This design was run with modified .lib files in place of the original ASAP7 PDK's. Gate delays, capacitances and power were changed (see the excerpt below), so these are not the results of the original ASAP7. The PDK's .lef, .gds and wire RC files are unchanged.

File: src/rtl/tdc_pkg.sv
// Shared types and constants for the TDC sensor readers.
package tdc_pkg;

    typedef enum logic [2:0] {
        IDLE,
        PRE,
        ARMED,
        POST,
        DRAIN
    } tdc_state_e;

    localparam int DEF_LEN   = 32;
    localparam int DEF_DEPTH = 256;
    localparam int DEF_PRE   = 32;

    // Width of a propagation-depth code able to hold 0..len.
    function automatic int W(input int len);
        return $clog2(len + 1);
    endfunction

endpackage

File: src/rtl/tdc_therm_encoder.sv
// Two-stage pipelined popcount of a TDC tap vector: half sums, then total.
// Counting ones rather than locating the first edge makes the code
// insensitive to bubbles in the thermometer.
module tdc_therm_encoder
    import tdc_pkg::*;
#(
    parameter int g_LEN = DEF_LEN
) (
    input  logic                   clkSample,
    input  logic                   rst_n,
    input  logic [g_LEN-1:0]       taps_i,
    output logic [W(g_LEN)-1:0]    code_o
);

    localparam int CW = W(g_LEN);
    localparam int LO = g_LEN / 2;
    localparam int HI = g_LEN - LO;
    localparam int HW = W(HI);

    logic [HW-1:0] lo_d, lo_q, hi_d, hi_q;
    logic [CW-1:0] code_d, code_q;

    // Count ones in each half of the tap vector.
    always_comb begin
        lo_d = '0;
        hi_d = '0;
        for (int i = 0; i < LO; i++) lo_d = lo_d + HW'(taps_i[i]);
        for (int i = LO; i < g_LEN; i++) hi_d = hi_d + HW'(taps_i[i]);
        code_d = CW'(lo_q) + CW'(hi_q);
    end

    // Pipeline registers: half sums at stage one, full code at stage two.
    always_ff @(posedge clkSample or negedge rst_n) begin
        if (!rst_n) begin
            lo_q   <= '0;
            hi_q   <= '0;
            code_q <= '0;
        end else begin
            lo_q   <= lo_d;
            hi_q   <= hi_d;
            code_q <= code_d;
        end
    end

    assign code_o = code_q;

endmodule

File: src/rtl/tdc_trace_capture.sv
// Trace capture around an activity trigger: encodes every sample, keeps a
// pre-trigger history in a circular RAM and drains the frozen trace
// oldest-first over a valid/ready stream.
module tdc_trace_capture
    import tdc_pkg::*;
#(
    parameter int g_LEN   = DEF_LEN,
    parameter int g_DEPTH = DEF_DEPTH,
    parameter int g_PRE   = DEF_PRE
) (
    input  logic                        clkSample,
    input  logic                        rst_n,
    input  logic [g_LEN-1:0]            clkProp,
    input  logic                        arm,
    input  logic                        trig_in,
    output logic [W(g_LEN)-1:0]         out_data,
    output logic                        out_valid,
    input  logic                        out_ready,
    output logic                        out_last,
    output logic                        busy,
    output logic [$clog2(g_DEPTH)-1:0]  trig_idx
);

    localparam int CW = W(g_LEN);
    localparam int AW = $clog2(g_DEPTH);
    localparam logic [AW-1:0] PRE_C   = AW'(g_PRE);
    localparam logic [AW-1:0] POST_C  = AW'(g_DEPTH - g_PRE - 1);
    localparam logic [AW:0]   RC_FULL = (AW + 1)'(g_DEPTH);
    localparam logic [AW:0]   RC_LAST = (AW + 1)'(g_DEPTH - 1);

    tdc_state_e     state_q, state_d;
    logic [AW-1:0]  wp_q, wp_d;
    logic [AW-1:0]  fc_q, fc_d;
    logic [AW-1:0]  pc_q, pc_d;
    logic [AW-1:0]  rp_q, rp_d;
    logic [AW:0]    rc_q, rc_d;
    logic           valid_q, valid_d;
    logic           last_q, last_d;
    logic           sync1_q, sync2_q, sync3_q;
    logic [AW-1:0]  trig_idx_q;
    logic [CW-1:0]  rdata_q;
    logic [CW-1:0]  code;
    logic           wr_en, rd_en, trig_edge;

    logic [CW-1:0]  mem [g_DEPTH];

    tdc_therm_encoder #(.g_LEN(g_LEN)) u_enc (
        .clkSample (clkSample),
        .rst_n     (rst_n),
        .taps_i    (clProp_unused_guard(clkProp)),
        .code_o    (code)
    );

    function automatic logic [g_LEN-1:0] clProp_unused_guard(input logic [g_LEN-1:0] v);
        return v;
    endfunction

    // Two-flop synchroniser plus one history flop for rising-edge detection.
    always_ff @(posedge clkSample or negedge rst_n) begin
        if (!rst_n) begin
            sync1_q <= 1'b0;
            sync2_q <= 1'b0;
            sync3_q <= 1'b0;
        end else begin
            sync1_q <= trig_in;
            sync2_q <= sync1_q;
            sync3_q <= sync2_q;
        end
    end

    assign trig_edge = sync2_q & ~sync3_q;

    // Capture sequencing; the read pointer is loaded with the trace start at
    // the trigger so no separate start register is needed.
    always_comb begin
        state_d = state_q;
        wp_d    = wp_q;
        fc_d    = fc_q;
        pc_d    = pc_q;
        rp_d    = rp_q;
        rc_d    = rc_q;
        valid_d = valid_q;
        last_d  = last_q;
        wr_en   = 1'b0;
        rd_en   = 1'b0;
        case (state_q)
            IDLE: begin
                if (arm) begin
                    state_d = PRE;
                    wp_d    = '0;
                    fc_d    = '0;
                end
            end
            PRE: begin
                if (arm) begin
                    wp_d = '0;
                    fc_d = '0;
                end else begin
                    wr_en = 1'b1;
                    wp_d  = wp_q + 1'b1;
                    fc_d  = (fc_q == PRE_C) ? fc_q : fc_q + 1'b1;
                    if (fc_d == PRE_C) state_d = ARMED;
                end
            end
            ARMED: begin
                wr_en = 1'b1;
                wp_d  = wp_q + 1'b1;
                if (trig_edge) begin
                    rp_d    = wp_q - PRE_C;
                    rc_d    = '0;
                    pc_d    = POST_C;
                    state_d = (POST_C == '0) ? DRAIN : POST;
                end
            end
            POST: begin
                if (pc_q != '0) begin
                    wr_en = 1'b1;
                    wp_d  = wp_q + 1'b1;
                    pc_d  = pc_q - 1'b1;
                end
                if (pc_q <= AW'(1)) state_d = DRAIN;
            end
            DRAIN: begin
                if (valid_q && out_ready && last_q) begin
                    valid_d = 1'b0;
                    last_d  = 1'b0;
                    state_d = IDLE;
                end else if ((!valid_q || out_ready) && rc_q != RC_FULL) begin
                    rd_en   = 1'b1;
                    rp_d    = rp_q + 1'b1;
                    rc_d    = rc_q + 1'b1;
                    valid_d = 1'b1;
                    last_d  = (rc_q == RC_LAST);
                end
            end
            default: state_d = IDLE;
        endcase
    end

    // State, pointers, counters and stream flags.
    always_ff @(posedge clkSample or negedge rst_n) begin
        if (!rst_n) begin
            state_q    <= IDLE;
            wp_q       <= '0;
            fc_q       <= '0;
            pc_q       <= '0;
            rp_q       <= '0;
            rc_q       <= '0;
            valid_q    <= 1'b0;
            last_q     <= 1'b0;
            trig_idx_q <= PRE_C;
        end else begin
            state_q    <= state_d;
            wp_q       <= wp_d;
            fc_q       <= fc_d;
            pc_q       <= pc_d;
            rp_q       <= rp_d;
            rc_q       <= rc_d;
            valid_q    <= valid_d;
            last_q     <= last_d;
            trig_idx_q <= PRE_C;
        end
    end

    // Trace memory array, deliberately without reset.
    always_ff @(posedge clkSample) begin
        if (wr_en) mem[wp_q] <= code;
    end

    // Registered read doubling as the output holding register under stall.
    always_ff @(posedge clkSample or negedge rst_n) begin
        if (!rst_n) rdata_q <= '0;
        else if (rd_en) rdata_q <= mem[rp_q];
    end

    assign out_data  = rdata_q;
    assign out_valid = valid_q;
    assign out_last  = last_q;
    assign busy      = (state_q != IDLE);
    assign trig_idx  = trig_idx_q;

endmodule

File: config.mk
export PLATFORM = asap7
export DESIGN_NAME = tdc_trace_capture
export DESIGN_NICKNAME = d
export VERILOG_FILES = /design/src/rtl/tdc_pkg.sv /design/src/rtl/tdc_therm_encoder.sv /design/src/rtl/tdc_trace_capture.sv
export SDC_FILE = /design/constraint.sdc
export NUM_CORES = 2
export LEC_CHECK = 0
export BUFFER_PORTS_ARGS = -buffer_cell BUFx3_ASAP7_75t_R
export CORE_UTILIZATION = 50
export CORNER = WC
export CTS_CLUSTER_SIZE = 12
export DETAILED_ROUTE_END_ITERATION = 6
export PLACE_DENSITY = 0.65
export SYNTH_ARGS = -nofsm -noshare
export SYNTH_HDL_FRONTEND = slang
export SYNTH_SLANG_ARGS = --single-unit
export WC_NLDM_LIB_FILES = /design/modified/asap7sc7p5t_AO_RVT_SS_nldm_211120.lib /design/modified/asap7sc7p5t_INVBUF_RVT_SS_nldm_220122.lib /design/modified/asap7sc7p5t_OA_RVT_SS_nldm_211120.lib /design/modified/asap7sc7p5t_SIMPLE_RVT_SS_nldm_211120.lib /design/modified/asap7sc7p5t_SEQ_RVT_SS_nldm_220123.lib
File: constraint.sdc
# times in ps, capacitances in fF
create_clock -name clkSample -period 1688 [get_ports clkSample]
set_clock_uncertainty 10 [all_clocks]
set_input_delay 0 -clock clkSample [delete_from_list [all_inputs] [get_ports clkSample]]
set_output_delay 0 -clock clkSample [all_outputs]
set_load 5 [all_outputs]
File: asap7_excerpts/config.mk
# Some lines of asap7/config.mk
# The design's config.mk overrides what is set with ?=.
export DONT_USE_CELLS          = *x1p*_ASAP7* *xp*_ASAP7*
export DONT_USE_CELLS          += SDF* ICG*
export IO_PLACER_H             ?= M4
export IO_PLACER_V             ?= M5
export PLACE_DENSITY ?= 0.60
export MIN_ROUTING_LAYER       ?= M2
export MIN_CLK_ROUTING_LAYER   ?= M4
export MAX_ROUTING_LAYER       ?= M7
File: asap7_excerpts/tech.lef
# Some lines of asap7/lef/asap7_tech_1x_201209.lef
LAYER M1
  TYPE ROUTING ;
  DIRECTION VERTICAL ;
  PITCH 0.036 ;
  WIDTH 0.018 ;
END M1
LAYER M2
  TYPE ROUTING ;
  DIRECTION HORIZONTAL ;
  WIDTH 0.018 ;
  PITCH 0.045 0.036 ;
END M2
LAYER M3
  TYPE ROUTING ;
  DIRECTION VERTICAL ;
  PITCH 0.036 ;
  WIDTH 0.018 ;
END M3
LAYER M4
  TYPE ROUTING ;
  DIRECTION HORIZONTAL ;
  PITCH 0.048 ;
  WIDTH 0.024 ;
END M4
LAYER M5
  TYPE ROUTING ;
  DIRECTION VERTICAL ;
  PITCH 0.048 ;
  WIDTH 0.024 ;
END M5
LAYER M6
  TYPE ROUTING ;
  DIRECTION HORIZONTAL ;
  PITCH 0.064 ;
  WIDTH 0.032 ;
END M6
LAYER M7
  TYPE ROUTING ;
  DIRECTION VERTICAL ;
  PITCH 0.064 ;
  WIDTH 0.032 ;
  TYPE ROUTING ;
  DIRECTION VERTICAL ;
END M7
# Some lines of asap7/lef/asap7sc7p5t_28_R_1x_220121a.lef
SITE asap7sc7p5t
  CLASS CORE ;
  SIZE 0.054 BY 0.270 ;
END asap7sc7p5t
File: asap7_excerpts/setRC.tcl
# Some lines of asap7/setRC.tcl
# kohm/um and fF/um, for estimates until the routed wires are extracted.
set_layer_rc -layer M2 -resistance 4.62311E-02 -capacitance 1.84542E-01
set_layer_rc -layer M3 -resistance 3.63251E-02 -capacitance 1.53955E-01
set_layer_rc -layer M4 -resistance 2.03083E-02 -capacitance 1.89434E-01
set_layer_rc -layer M5 -resistance 1.93005E-02 -capacitance 1.71593E-01
set_layer_rc -layer M6 -resistance 1.18619E-02 -capacitance 1.76146E-01
set_layer_rc -layer M7 -resistance 1.25311E-02 -capacitance 1.47030E-01
set_wire_rc -signal -resistance 3.23151E-02 -capacitance 1.73323E-01
set_wire_rc -clock -resistance 5.13971E-02 -capacitance 1.44549E-01
File: asap7_excerpts/modified/cells.lib
/* modified .lib: these are not the original PDK's values */
/* Excerpt of the modified library that the flow read. It holds, for a selection of cell families,
   the type with the most instances after synthesis. It also covers part of the worst setup path
   after synthesis. Some of that path's arcs have their delay table, with only the index points near
   the path's slews and loads. Where several tables fit an arc's edges, the slowest sets its delay;
   tables that set no delay on this path are left out. Further tables are examples, with their first
   few index points only. All files have the units and conditions of the first. Other cells,
   attributes and tables are omitted. */
/* /design/modified/asap7sc7p5t_AO_RVT_SS_nldm_211120.lib (modified) */
library (asap7sc7p5t_AO_RVT_SS_nldm_211120) {
  delay_model : table_lookup;
  capacitive_load_unit (1,ff);
  leakage_power_unit : "1pW";
  time_unit : "1ps";
  voltage_unit : "1V";
  input_threshold_pct_fall : 50;
  input_threshold_pct_rise : 50;
  nom_voltage : 0.63;
  output_threshold_pct_fall : 50;
  output_threshold_pct_rise : 50;
  slew_lower_threshold_pct_fall : 10;
  slew_lower_threshold_pct_rise : 10;
  slew_upper_threshold_pct_fall : 90;
  slew_upper_threshold_pct_rise : 90;
  lu_table_template (delay_template_7x7_x1) {
    variable_1 : input_net_transition;
    variable_2 : total_output_net_capacitance;
  }
  power_lut_template (power_template_7x7_x1) {
    variable_1 : input_transition_time;
    variable_2 : total_output_net_capacitance;
  }
  cell (AOI21x1_ASAP7_75t_R) {
    area : 0.11664;
    leakage_power () {
      value : 1302.31;
    }
    pin (Y) {
      direction : output;
      function : "(!A1 * !B) + (!A2 * !B)";
      timing () {
        related_pin : "A1";
        timing_sense : negative_unate;
        timing_type : combinational;
        cell_rise (delay_template_7x7_x1) {
          index_1 ("5, 10, 20");
          index_2 ("0.36, 0.72");
          values ( \
            "14.5738, 17.5483", \
            "16.0124, 19.0085", \
            "18.7349, 21.8773" \
          );
        }
      }
      internal_power () {
        related_pin : "B";
        when : "(!A1 * !A2)";
        rise_power (power_template_7x7_x1) {
          index_1 ("5, 10, 20");
          index_2 ("0.36, 0.72");
          values ( \
            "0.262854, 0.266073", \
            "0.258324, 0.260031", \
            "0.253096, 0.254777" \
          );
        }
      }
    }
    pin (A1) {
      direction : input;
      capacitance : 1.09122;
    }
    pin (A2) {
      direction : input;
      capacitance : 0.938473;
    }
    pin (B) {
      direction : input;
      capacitance : 1.13033;
    }
  }
}
/* /design/modified/asap7sc7p5t_INVBUF_RVT_SS_nldm_220122.lib (modified) */
library (asap7sc7p5t_INVBUF_RVT_SS_nldm_211120) {
  lu_table_template (delay_template_7x7_x1) {
    variable_1 : input_net_transition;
    variable_2 : total_output_net_capacitance;
  }
  cell (BUFx2_ASAP7_75t_R) {
    area : 0.0729;
    leakage_power () {
      value : 1225.84;
    }
    pin (Y) {
      direction : output;
      function : "A";
      timing () {
        related_pin : "A";
        timing_sense : positive_unate;
        timing_type : combinational;
        cell_rise (delay_template_7x7_x1) {
          index_1 ("5, 10, 20");
          index_2 ("1.44, 2.88");
          values ( \
            "20.502, 24.952", \
            "22.0955, 26.5655", \
            "25.1135, 29.5431" \
          );
        }
      }
    }
    pin (A) {
      direction : input;
      capacitance : 0.390005;
    }
  }
  cell (INVx1_ASAP7_75t_R) {
    area : 0.04374;
    leakage_power () {
      value : 905.162;
    }
    pin (Y) {
      direction : output;
      function : "!A";
      timing () {
        related_pin : "A";
        timing_sense : negative_unate;
        timing_type : combinational;
        cell_fall (delay_template_7x7_x1) {
          index_1 ("40, 80, 160");
          index_2 ("0.72, 1.44, 2.88, 5.76");
          values ( \
            "23.1721, 30.3582, 41.1822, 59.1755", \
            "31.2497, 41.6088, 56.7959, 79.1338", \
            "42.2877, 56.592, 77.5192, 109.227" \
          );
        }
      }
    }
    pin (A) {
      direction : input;
      capacitance : 0.480376;
    }
  }
}
/* /design/modified/asap7sc7p5t_OA_RVT_SS_nldm_211120.lib (modified) */
library (asap7sc7p5t_OA_RVT_SS_nldm_211120) {
  lu_table_template (delay_template_7x7_x1) {
    variable_1 : input_net_transition;
    variable_2 : total_output_net_capacitance;
  }
  cell (OA211x2_ASAP7_75t_R) {
    area : 0.11664;
    leakage_power () {
      value : 1975.35;
    }
    pin (Y) {
      direction : output;
      function : "(A1 * B * C) + (A2 * B * C)";
      timing () {
        related_pin : "A1";
        timing_sense : positive_unate;
        timing_type : combinational;
        cell_rise (delay_template_7x7_x1) {
          index_1 ("5, 10");
          index_2 ("1.44, 2.88, 5.76");
          values ( \
            "32.1588, 37.7046, 46.9879", \
            "33.3382, 38.8704, 48.1649" \
          );
        }
      }
    }
    pin (A1) {
      direction : input;
      capacitance : 0.393691;
    }
    pin (A2) {
      direction : input;
      capacitance : 0.418821;
    }
    pin (B) {
      direction : input;
      capacitance : 0.3175;
    }
    pin (C) {
      direction : input;
      capacitance : 0.326386;
    }
  }
}
/* /design/modified/asap7sc7p5t_SIMPLE_RVT_SS_nldm_211120.lib (modified) */
library (asap7sc7p5t_SIMPLE_RVT_SS_nldm_211120) {
  lu_table_template (delay_template_7x7_x1) {
    variable_1 : input_net_transition;
    variable_2 : total_output_net_capacitance;
  }
  power_lut_template (power_template_7x7_x1) {
    variable_1 : input_transition_time;
    variable_2 : total_output_net_capacitance;
  }
  cell (AND3x1_ASAP7_75t_R) {
    area : 0.08748;
    leakage_power () {
      value : 1522.88;
    }
    pin (Y) {
      direction : output;
      function : "(A * B * C)";
      timing () {
        related_pin : "A";
        timing_sense : positive_unate;
        timing_type : combinational;
        cell_rise (delay_template_7x7_x1) {
          index_1 ("5, 10");
          index_2 ("0.72, 1.44");
          values ( \
            "28.1558, 33.2778", \
            "29.2186, 34.3104" \
          );
        }
      }
      internal_power () {
        related_pin : "C";
        rise_power (power_template_7x7_x1) {
          index_1 ("5, 10, 20");
          index_2 ("0.72, 1.44");
          values ( \
            "0.103387, 0.107229", \
            "0.10092, 0.104676", \
            "0.0974826, 0.101001" \
          );
        }
      }
    }
    pin (A) {
      direction : input;
      capacitance : 0.493801;
    }
    pin (B) {
      direction : input;
      capacitance : 0.46002;
    }
    pin (C) {
      direction : input;
      capacitance : 0.459309;
    }
  }
  cell (FAx1_ASAP7_75t_R) {
    area : 0.20412;
    leakage_power () {
      value : 3994.96;
    }
    pin (CON) {
      direction : output;
      function : "(!A * !B) + (!A * !CI) + (!B * !CI)";
      timing () {
        related_pin : "A";
        timing_sense : negative_unate;
        timing_type : combinational;
        when : "(B * !CI)";
        cell_rise (delay_template_7x7_x1) {
          index_1 ("40, 80");
          index_2 ("0.72, 1.44");
          values ( \
            "42.5961, 52.7921", \
            "51.9097, 63.4526" \
          );
        }
      }
    }
    pin (SN) {
      direction : output;
      function : "(A * B * !CI) + (A * !B * CI) + (!A * B * CI) + (!A * !B * !CI)";
    }
    pin (A) {
      direction : input;
      capacitance : 1.51328;
    }
    pin (B) {
      direction : input;
      capacitance : 1.65579;
    }
    pin (CI) {
      direction : input;
      capacitance : 1.25649;
    }
  }
  cell (NAND2x1_ASAP7_75t_R) {
    area : 0.08748;
    leakage_power () {
      value : 1315.67;
    }
    pin (Y) {
      direction : output;
      function : "(!A) + (!B)";
      timing () {
        related_pin : "A";
        timing_sense : negative_unate;
        timing_type : combinational;
        cell_rise (delay_template_7x7_x1) {
          index_1 ("5, 10, 20");
          index_2 ("0.72, 1.44");
          values ( \
            "17.2097, 22.6666", \
            "19.1, 24.6038", \
            "23.1673, 28.6377" \
          );
        }
      }
    }
    pin (A) {
      direction : input;
      capacitance : 0.786164;
    }
    pin (B) {
      direction : input;
      capacitance : 0.785777;
    }
  }
  cell (NOR2x1_ASAP7_75t_R) {
    area : 0.08748;
    leakage_power () {
      value : 987.347;
    }
    pin (Y) {
      direction : output;
      function : "(!A * !B)";
      timing () {
        related_pin : "A";
        timing_sense : negative_unate;
        timing_type : combinational;
        cell_rise (delay_template_7x7_x1) {
          index_1 ("5, 10");
          index_2 ("0.72, 1.44, 2.88");
          values ( \
            "16.3153, 21.7559, 32.5184", \
            "18.2249, 23.7058, 34.5125" \
          );
        }
      }
    }
    pin (A) {
      direction : input;
      capacitance : 1.00602;
    }
    pin (B) {
      direction : input;
      capacitance : 1.02255;
    }
  }
  cell (OR2x2_ASAP7_75t_R) {
    area : 0.08748;
    leakage_power () {
      value : 2587.31;
    }
    pin (Y) {
      direction : output;
      function : "(A) + (B)";
      timing () {
        related_pin : "A";
        timing_sense : positive_unate;
        timing_type : combinational;
        cell_rise (delay_template_7x7_x1) {
          index_1 ("5, 10, 20");
          index_2 ("1.44, 2.88, 5.76");
          values ( \
            "34.1911, 41.1458, 53.7334", \
            "36.6592, 43.6074, 56.2346", \
            "41.3359, 48.2661, 60.863" \
          );
        }
      }
    }
    pin (A) {
      direction : input;
      capacitance : 0.477764;
    }
    pin (B) {
      direction : input;
      capacitance : 0.491689;
    }
  }
  cell (TIEHIx1_ASAP7_75t_R) {
    area : 0.04374;
    leakage_power () {
      value : 1.15109;
    }
    pin (H) {
      direction : output;
      function : "1";
    }
  }
  cell (XNOR2x2_ASAP7_75t_R) {
    area : 0.16038;
    leakage_power () {
      value : 2066.37;
    }
    pin (Y) {
      direction : output;
      function : "(A * B) + (!A * !B)";
      timing () {
        related_pin : "B";
        timing_sense : negative_unate;
        timing_type : combinational;
        when : "!A";
        cell_rise (delay_template_7x7_x1) {
          index_1 ("5, 10, 20");
          index_2 ("1.44, 2.88");
          values ( \
            "48.548, 54.5147", \
            "49.9531, 55.9238", \
            "53.3302, 59.2917" \
          );
        }
        cell_fall (delay_template_7x7_x1) {
          index_1 ("5, 10");
          index_2 ("1.44, 2.88");
          values ( \
            "58.4909, 64.8831", \
            "60.3423, 66.737" \
          );
        }
      }
    }
    pin (A) {
      direction : input;
      capacitance : 1.01948;
    }
    pin (B) {
      direction : input;
      capacitance : 0.970434;
    }
  }
}
/* /design/modified/asap7sc7p5t_SEQ_RVT_SS_nldm_220123.lib (modified) */
library (asap7sc7p5t_SEQ_RVT_SS_nldm_220123) {
  lu_table_template (delay_template_7x7) {
    variable_1 : input_net_transition;
    variable_2 : total_output_net_capacitance;
  }
  power_lut_template (passive_power_template_7x1) {
    variable_1 : input_transition_time;
  }
  cell (DFFHQNx1_ASAP7_75t_R) {
    area : 0.2916;
    leakage_power () {
      value : 2833.42;
    }
    pin (QN) {
      direction : output;
      function : "IQN";
      timing () {
        related_pin : "CLK";
        timing_sense : non_unate;
        timing_type : rising_edge;
        cell_rise (delay_template_7x7) {
          index_1 ("5, 10, 20");
          index_2 ("0.72, 1.44, 2.88");
          values ( \
            "73.716, 81.8921, 95.2801", \
            "75.6495, 83.8201, 97.2143", \
            "79.5873, 87.7526, 101.142" \
          );
        }
      }
    }
    pin (CLK) {
      direction : input;
      capacitance : 0.406441;
      internal_power () {
        when : "(!D * !QN)";
        fall_power (passive_power_template_7x1) {
          index_1 ("5, 10, 20");
          values ( \
            "0.401659, 0.399787, 0.396141" \
          );
        }
      }
    }
    pin (D) {
      direction : input;
      capacitance : 0.477501;
    }
    ff (IQN,IQNN) {
      clocked_on : "CLK";
      next_state : "!D";
    }
  }
}
# results with the modified .lib
; Use of the excerpt's cells after synthesis
[synth_cell_usage]
columns = cell_type, count, total_area_um2
row1 = AOI21x1, 1542, 179.859
row2 = DFFHQNx1, 1536, 447.898
row3 = AND3x1, 1523, 133.232
row4 = BUFx2, 844, 61.528
row5 = NAND2x1, 486, 42.515
row6 = OR2x2, 399, 34.905
row7 = OA211x2, 315, 36.742
row8 = INVx1, 229, 10.016
row9 = FAx1, 24, 4.899
row10 = NOR2x1, 21, 1.837
row11 = XNOR2x2, 15, 2.406
row12 = TIEHIx1, 1, 0.044
row13 = other types (31), 1494, 195.445
row14 = all cells, 8429, 1151.324

; Cell delays on the worst setup path before layout
; OpenSTA, ideal clock, no wires.
[synth_path_start]
path_kind = input to register
input_arrival_ps = 0.0
[synth_arcs]
columns = cell_type, arc, edges, input_transition_ps, load_fF, arc_delay_ps
row1 = XNOR2x2, B to Y, rise to fall, 0.0, 1.26, 55.8
row2 = FAx1, CI to CON, fall to rise, 20.6, 1.02, 39.4
row3 = FAx1, CON to SN, rise to fall, 68.2, 0.48, 29.5
row4 = INVx1, A to Y, fall to rise, 36.9, 1.65, 35.2
row5 = FAx1, B to CON, rise to fall, 42.8, 1.66, 47.3
row6 = FAx1, CON to SN, fall to rise, 57.9, 0.48, 31.2
row7 = INVx1, A to Y, rise to fall, 53.4, 1.66, 36.0
row8 = FAx1, B to CON, fall to rise, 37.9, 1.65, 57.8
row9 = FAx1, CON to SN, rise to fall, 87.3, 0.48, 32.8
row10 = INVx1, A to Y, fall to rise, 38.9, 1.25, 31.9
row11 = FAx1, CI to CON, rise to fall, 37.3, 1.27, 39.0
row12 = FAx1, CON to SN, fall to rise, 49.5, 0.48, 29.5
row13 = INVx1, A to Y, rise to fall, 53.4, 1.26, 32.0
row14 = FAx1, CI to CON, fall to rise, 33.2, 0.98, 43.0
row15 = INVx1, A to Y, rise to fall, 68.9, 1.51, 39.2
row16 = FAx1, A to CON, fall to rise, 41.1, 1.42, 52.8
row17 = XNOR2x2, A to Y, rise to fall, 93.4, 0.87, 80.8
row18 = XNOR2x2, B to Y, fall to rise, 19.8, 0.48, 49.3
[synth_capture]
arrival_time_ps = 762.6
required_ps = 1640.8
setup_slack_ps = 878.2

# results with the modified .lib
==> metrics.csv <==
metric,value,unit
pre_cts_ws,793,ps
crit_path_start_kind,flip-flop,
cts_tree,done,
cts.sinks,1607,
antennaDiodeCount,0,
stdcell_count,8500,
grt_pass1_vias,69800,
io_pins,54,
clock_power_share,30.4,%
p_leak,13300,nW
ir_worst_vdd,1.38,mV
outcome,"complete, but fails checks",
htreeDepth,4,
p_comb_share,40.3,%
required,1781,ps
worst_ep_arrival_time,1038,ps
via_per_inst,9.27,
hpwlAfterDp,16.7,mm
p_int,1.98,mW
rsz0062_at_grt,false,
r2r.worst_path.cells,11,
grt_pass1_wl,41.5,mm
grt_overflow,0,
place_inst,8245,
die-area,2500,sq um
drive_above_1_share,20.2,%
path_buf_inv,3,
placed_cell_area,1130,sq um
clk_pin_slew_worst_paths,15,ps
swShare,35.5,%
final_cell_mix,"AOI21x1 (1542), DFFHQNx1 (1536), AND3x1 (1523)",
ys_seq_area_share,41.2,%
synth_cell_types,43,
hold_viol_final,0,
setup_ws,742,ps
power.density,2560,nW/um^2
grt_max_degree,129,
routabilityCongestion,0.584,
maxCapViolCount,0,
insertion_delay,118,ps
drc,0,
path_depth,11,
die_x,50.0,microns
finalCritPeriodShare,56.0,%
cp_max_fo,92,
slew_headroom,-15.0,%
avgSynthCellArea,0.137,sq um
crit_chain,BUFx6f -> BUFx6f -> BUFx6f -> OR2x2 -> OA211x2 -> AOI211x1 -> OR4x1 -> AO33x2 -> AO221x1 -> AO221x1 -> OA21x2,
fin_area,1200,sq um
wirelength_m2,10.6,mm
seqPwrFrac,29.2,%
cts_buffers,151,
fmax,1.06,GHz
route.m4.wl,2.96,mm
worst_path_most_repeated_cell,BUFx6f,
power,3.09,mW
routed-wl-m3,13.8,mm
cts_max_path_buffers,3,
totalWireLength,27.8,mm
synth_warnings,1,
worstMarginPinSlew,368,ps
fin_setup_tns,0,ps
first_iter_violations,2183,
fin_crit,946,ps
synth_cells,8429,
hp-class,primary input to flip-flop,
area_growth,4.64,%
coreArea,2290,sq um
track_usage,13.1,%
num_rows,177,
cp_slowest_stage_delay,103,ps
clock-root-buffer,BUFx16f,
drtPass1Iterations,5,
crit_slowest_cell,DFFASRHQNx1,
wl_per_cell,3.28,microns
fin_nets,8088,
crit_path_end_kind,flip-flop,
final_common_cell,AOI21x1,
io_buffers,45,
whs_path_depth,6,
synth-seq-cells,1607,
initial_utilization,50.2,%
fin_util,52.6,%
syn_area,1150,sq um
report.final.slew_viol_count,60,
finalSetupViolCount,0,
critPathKind,flip-flop to flip-flop,
holdWs,23.9,ps
vias,78800,
fp.dieH,50.0,microns
p_switching,1.10,mW
violations,max-slew violations,
drtAntennaViolNets,0,
critPathTopFamily,compound AO/OA/AOI/OAI gates,
## repair_timing
action                                 4_1_cts  5_1_grt
setup endpoints to repair                    0        0
endpoints found under the hold margin       99        0
hold buffers                                70        0
setup buffers                                0        0
## kinds of logic after synthesis
| kind of cell | count (synthesis) | synth area share [%] |
|---|---|---|
| other | 2 | 0.00760 |
| AOI/OAI and AO/OA | 2798 | 29.6 |
| and+or+nand+nor | 2858 | 21.8 |
| xor gates and xnor gates | 21 | 0.294 |
| DFF | 1607 | 41.2 |
| adders and majority gates | 28 | 0.471 |
| buffers and inverters | 1115 | 6.55 |
## layer usage
metal,vias to the layer above,track usage (%),part of all wire (%)
M1,28800,-,-
M2,44800,32.5,38
M3,4777,26.6,50
M4,376,2.62,11
M5,4,1.85,1.8
M6,0,0,0.011
M7,-,0,0
## sequential cells by signal, summed over array words and instances (netlist names)
name          cells
u_enc.hi_q        5
u_enc.lo_q        5
out_data          6
wp_q              8
mem            1536
sync3_q           1
sync1_q           1
state_q           3
rp_q              8
pc_q              8
out_valid         1
rc_q              9
sync2_q           1
fc_q              8
u_enc.code_o      6
out_last          1
## final cells by class
cell class                 count  area [sq um]
multi-input combinational   5705           601
clock inverter                 8          2.70
tap                          443          12.9
inverter                     233          10.4
timing repair buffer         250          29.2
tie                           79          3.46
clock buffer                 175          70.3
sequential                  1607           475
fill                       10800          1090
## power by group through the flow
| stage | Clock (mW) | Sequential [mW] | Combinational, mW |
|---|---|---|---|
| finish | 0.940 | 0.903 | 1.25 |
| global route | 0.974 | 0.905 | 1.29 |
| CTS | 0.944 | 0.903 | 1.24 |
| detailed placement | 0 | 0.921 | 1.23 |
| global placement | 0 | 0.921 | 1.22 |
| floorplan | 0 | 0.912 | 1.00 |
## final timing paths
check,startpoint,to,slack (ps)
setup / recovery,rp_q[0],out_data[0],742
hold / removal,clkProp[16],u_enc.hi_q[3],24
setup reg to reg,rp_q[0],out_data[0],742
hold reg to reg,sync1_q,sync2_q,70
max in group asynchronous,rst_n,wp_q[5],1579
min in group asynchronous,rst_n,pc_q[6],28
## worst register-to-register path, delay by kind of cell (launching register included)
kind | cells | stage delay, ps
compound gates | 6 | 333
buf+inv | 3 | 269
flops | 1 | 103
simple gates | 2 | 217
## cell usage after synthesis, drive strengths merged
master     number  area share (%)
AO22            8           0.091
XNOR2          16            0.22
BUF           882             5.7
OA21           26            0.23
OAI22           1           0.013
AND3         1525              12
AO33           36            0.46
AOI22           2           0.025
XOR2            5           0.070
NAND2         486             3.7
OA211         315             3.2
NOR3            1           0.014
OR5             3           0.030
OAI21         235             2.4
OR2           399             3.0
AND4           15            0.13
FA             24            0.43
AND2          311             2.4
DFFASRHQN      71             2.3
OR3            22            0.17
OA33           24            0.30
AND5            3           0.030
TIEHI           1          0.0038
AOI21        1542              16
DFFHQN       1536              39
OR4            72            0.64
AOI211        192             2.9
NOR2           21            0.16
AO221         114             1.4
MAJ             4           0.046
TIELO           1          0.0038
OA221          48            0.97
INV           233            0.89
AO32            2           0.020
AO21          253             1.9
Note: power is estimated with default switching activity, not from simulation.
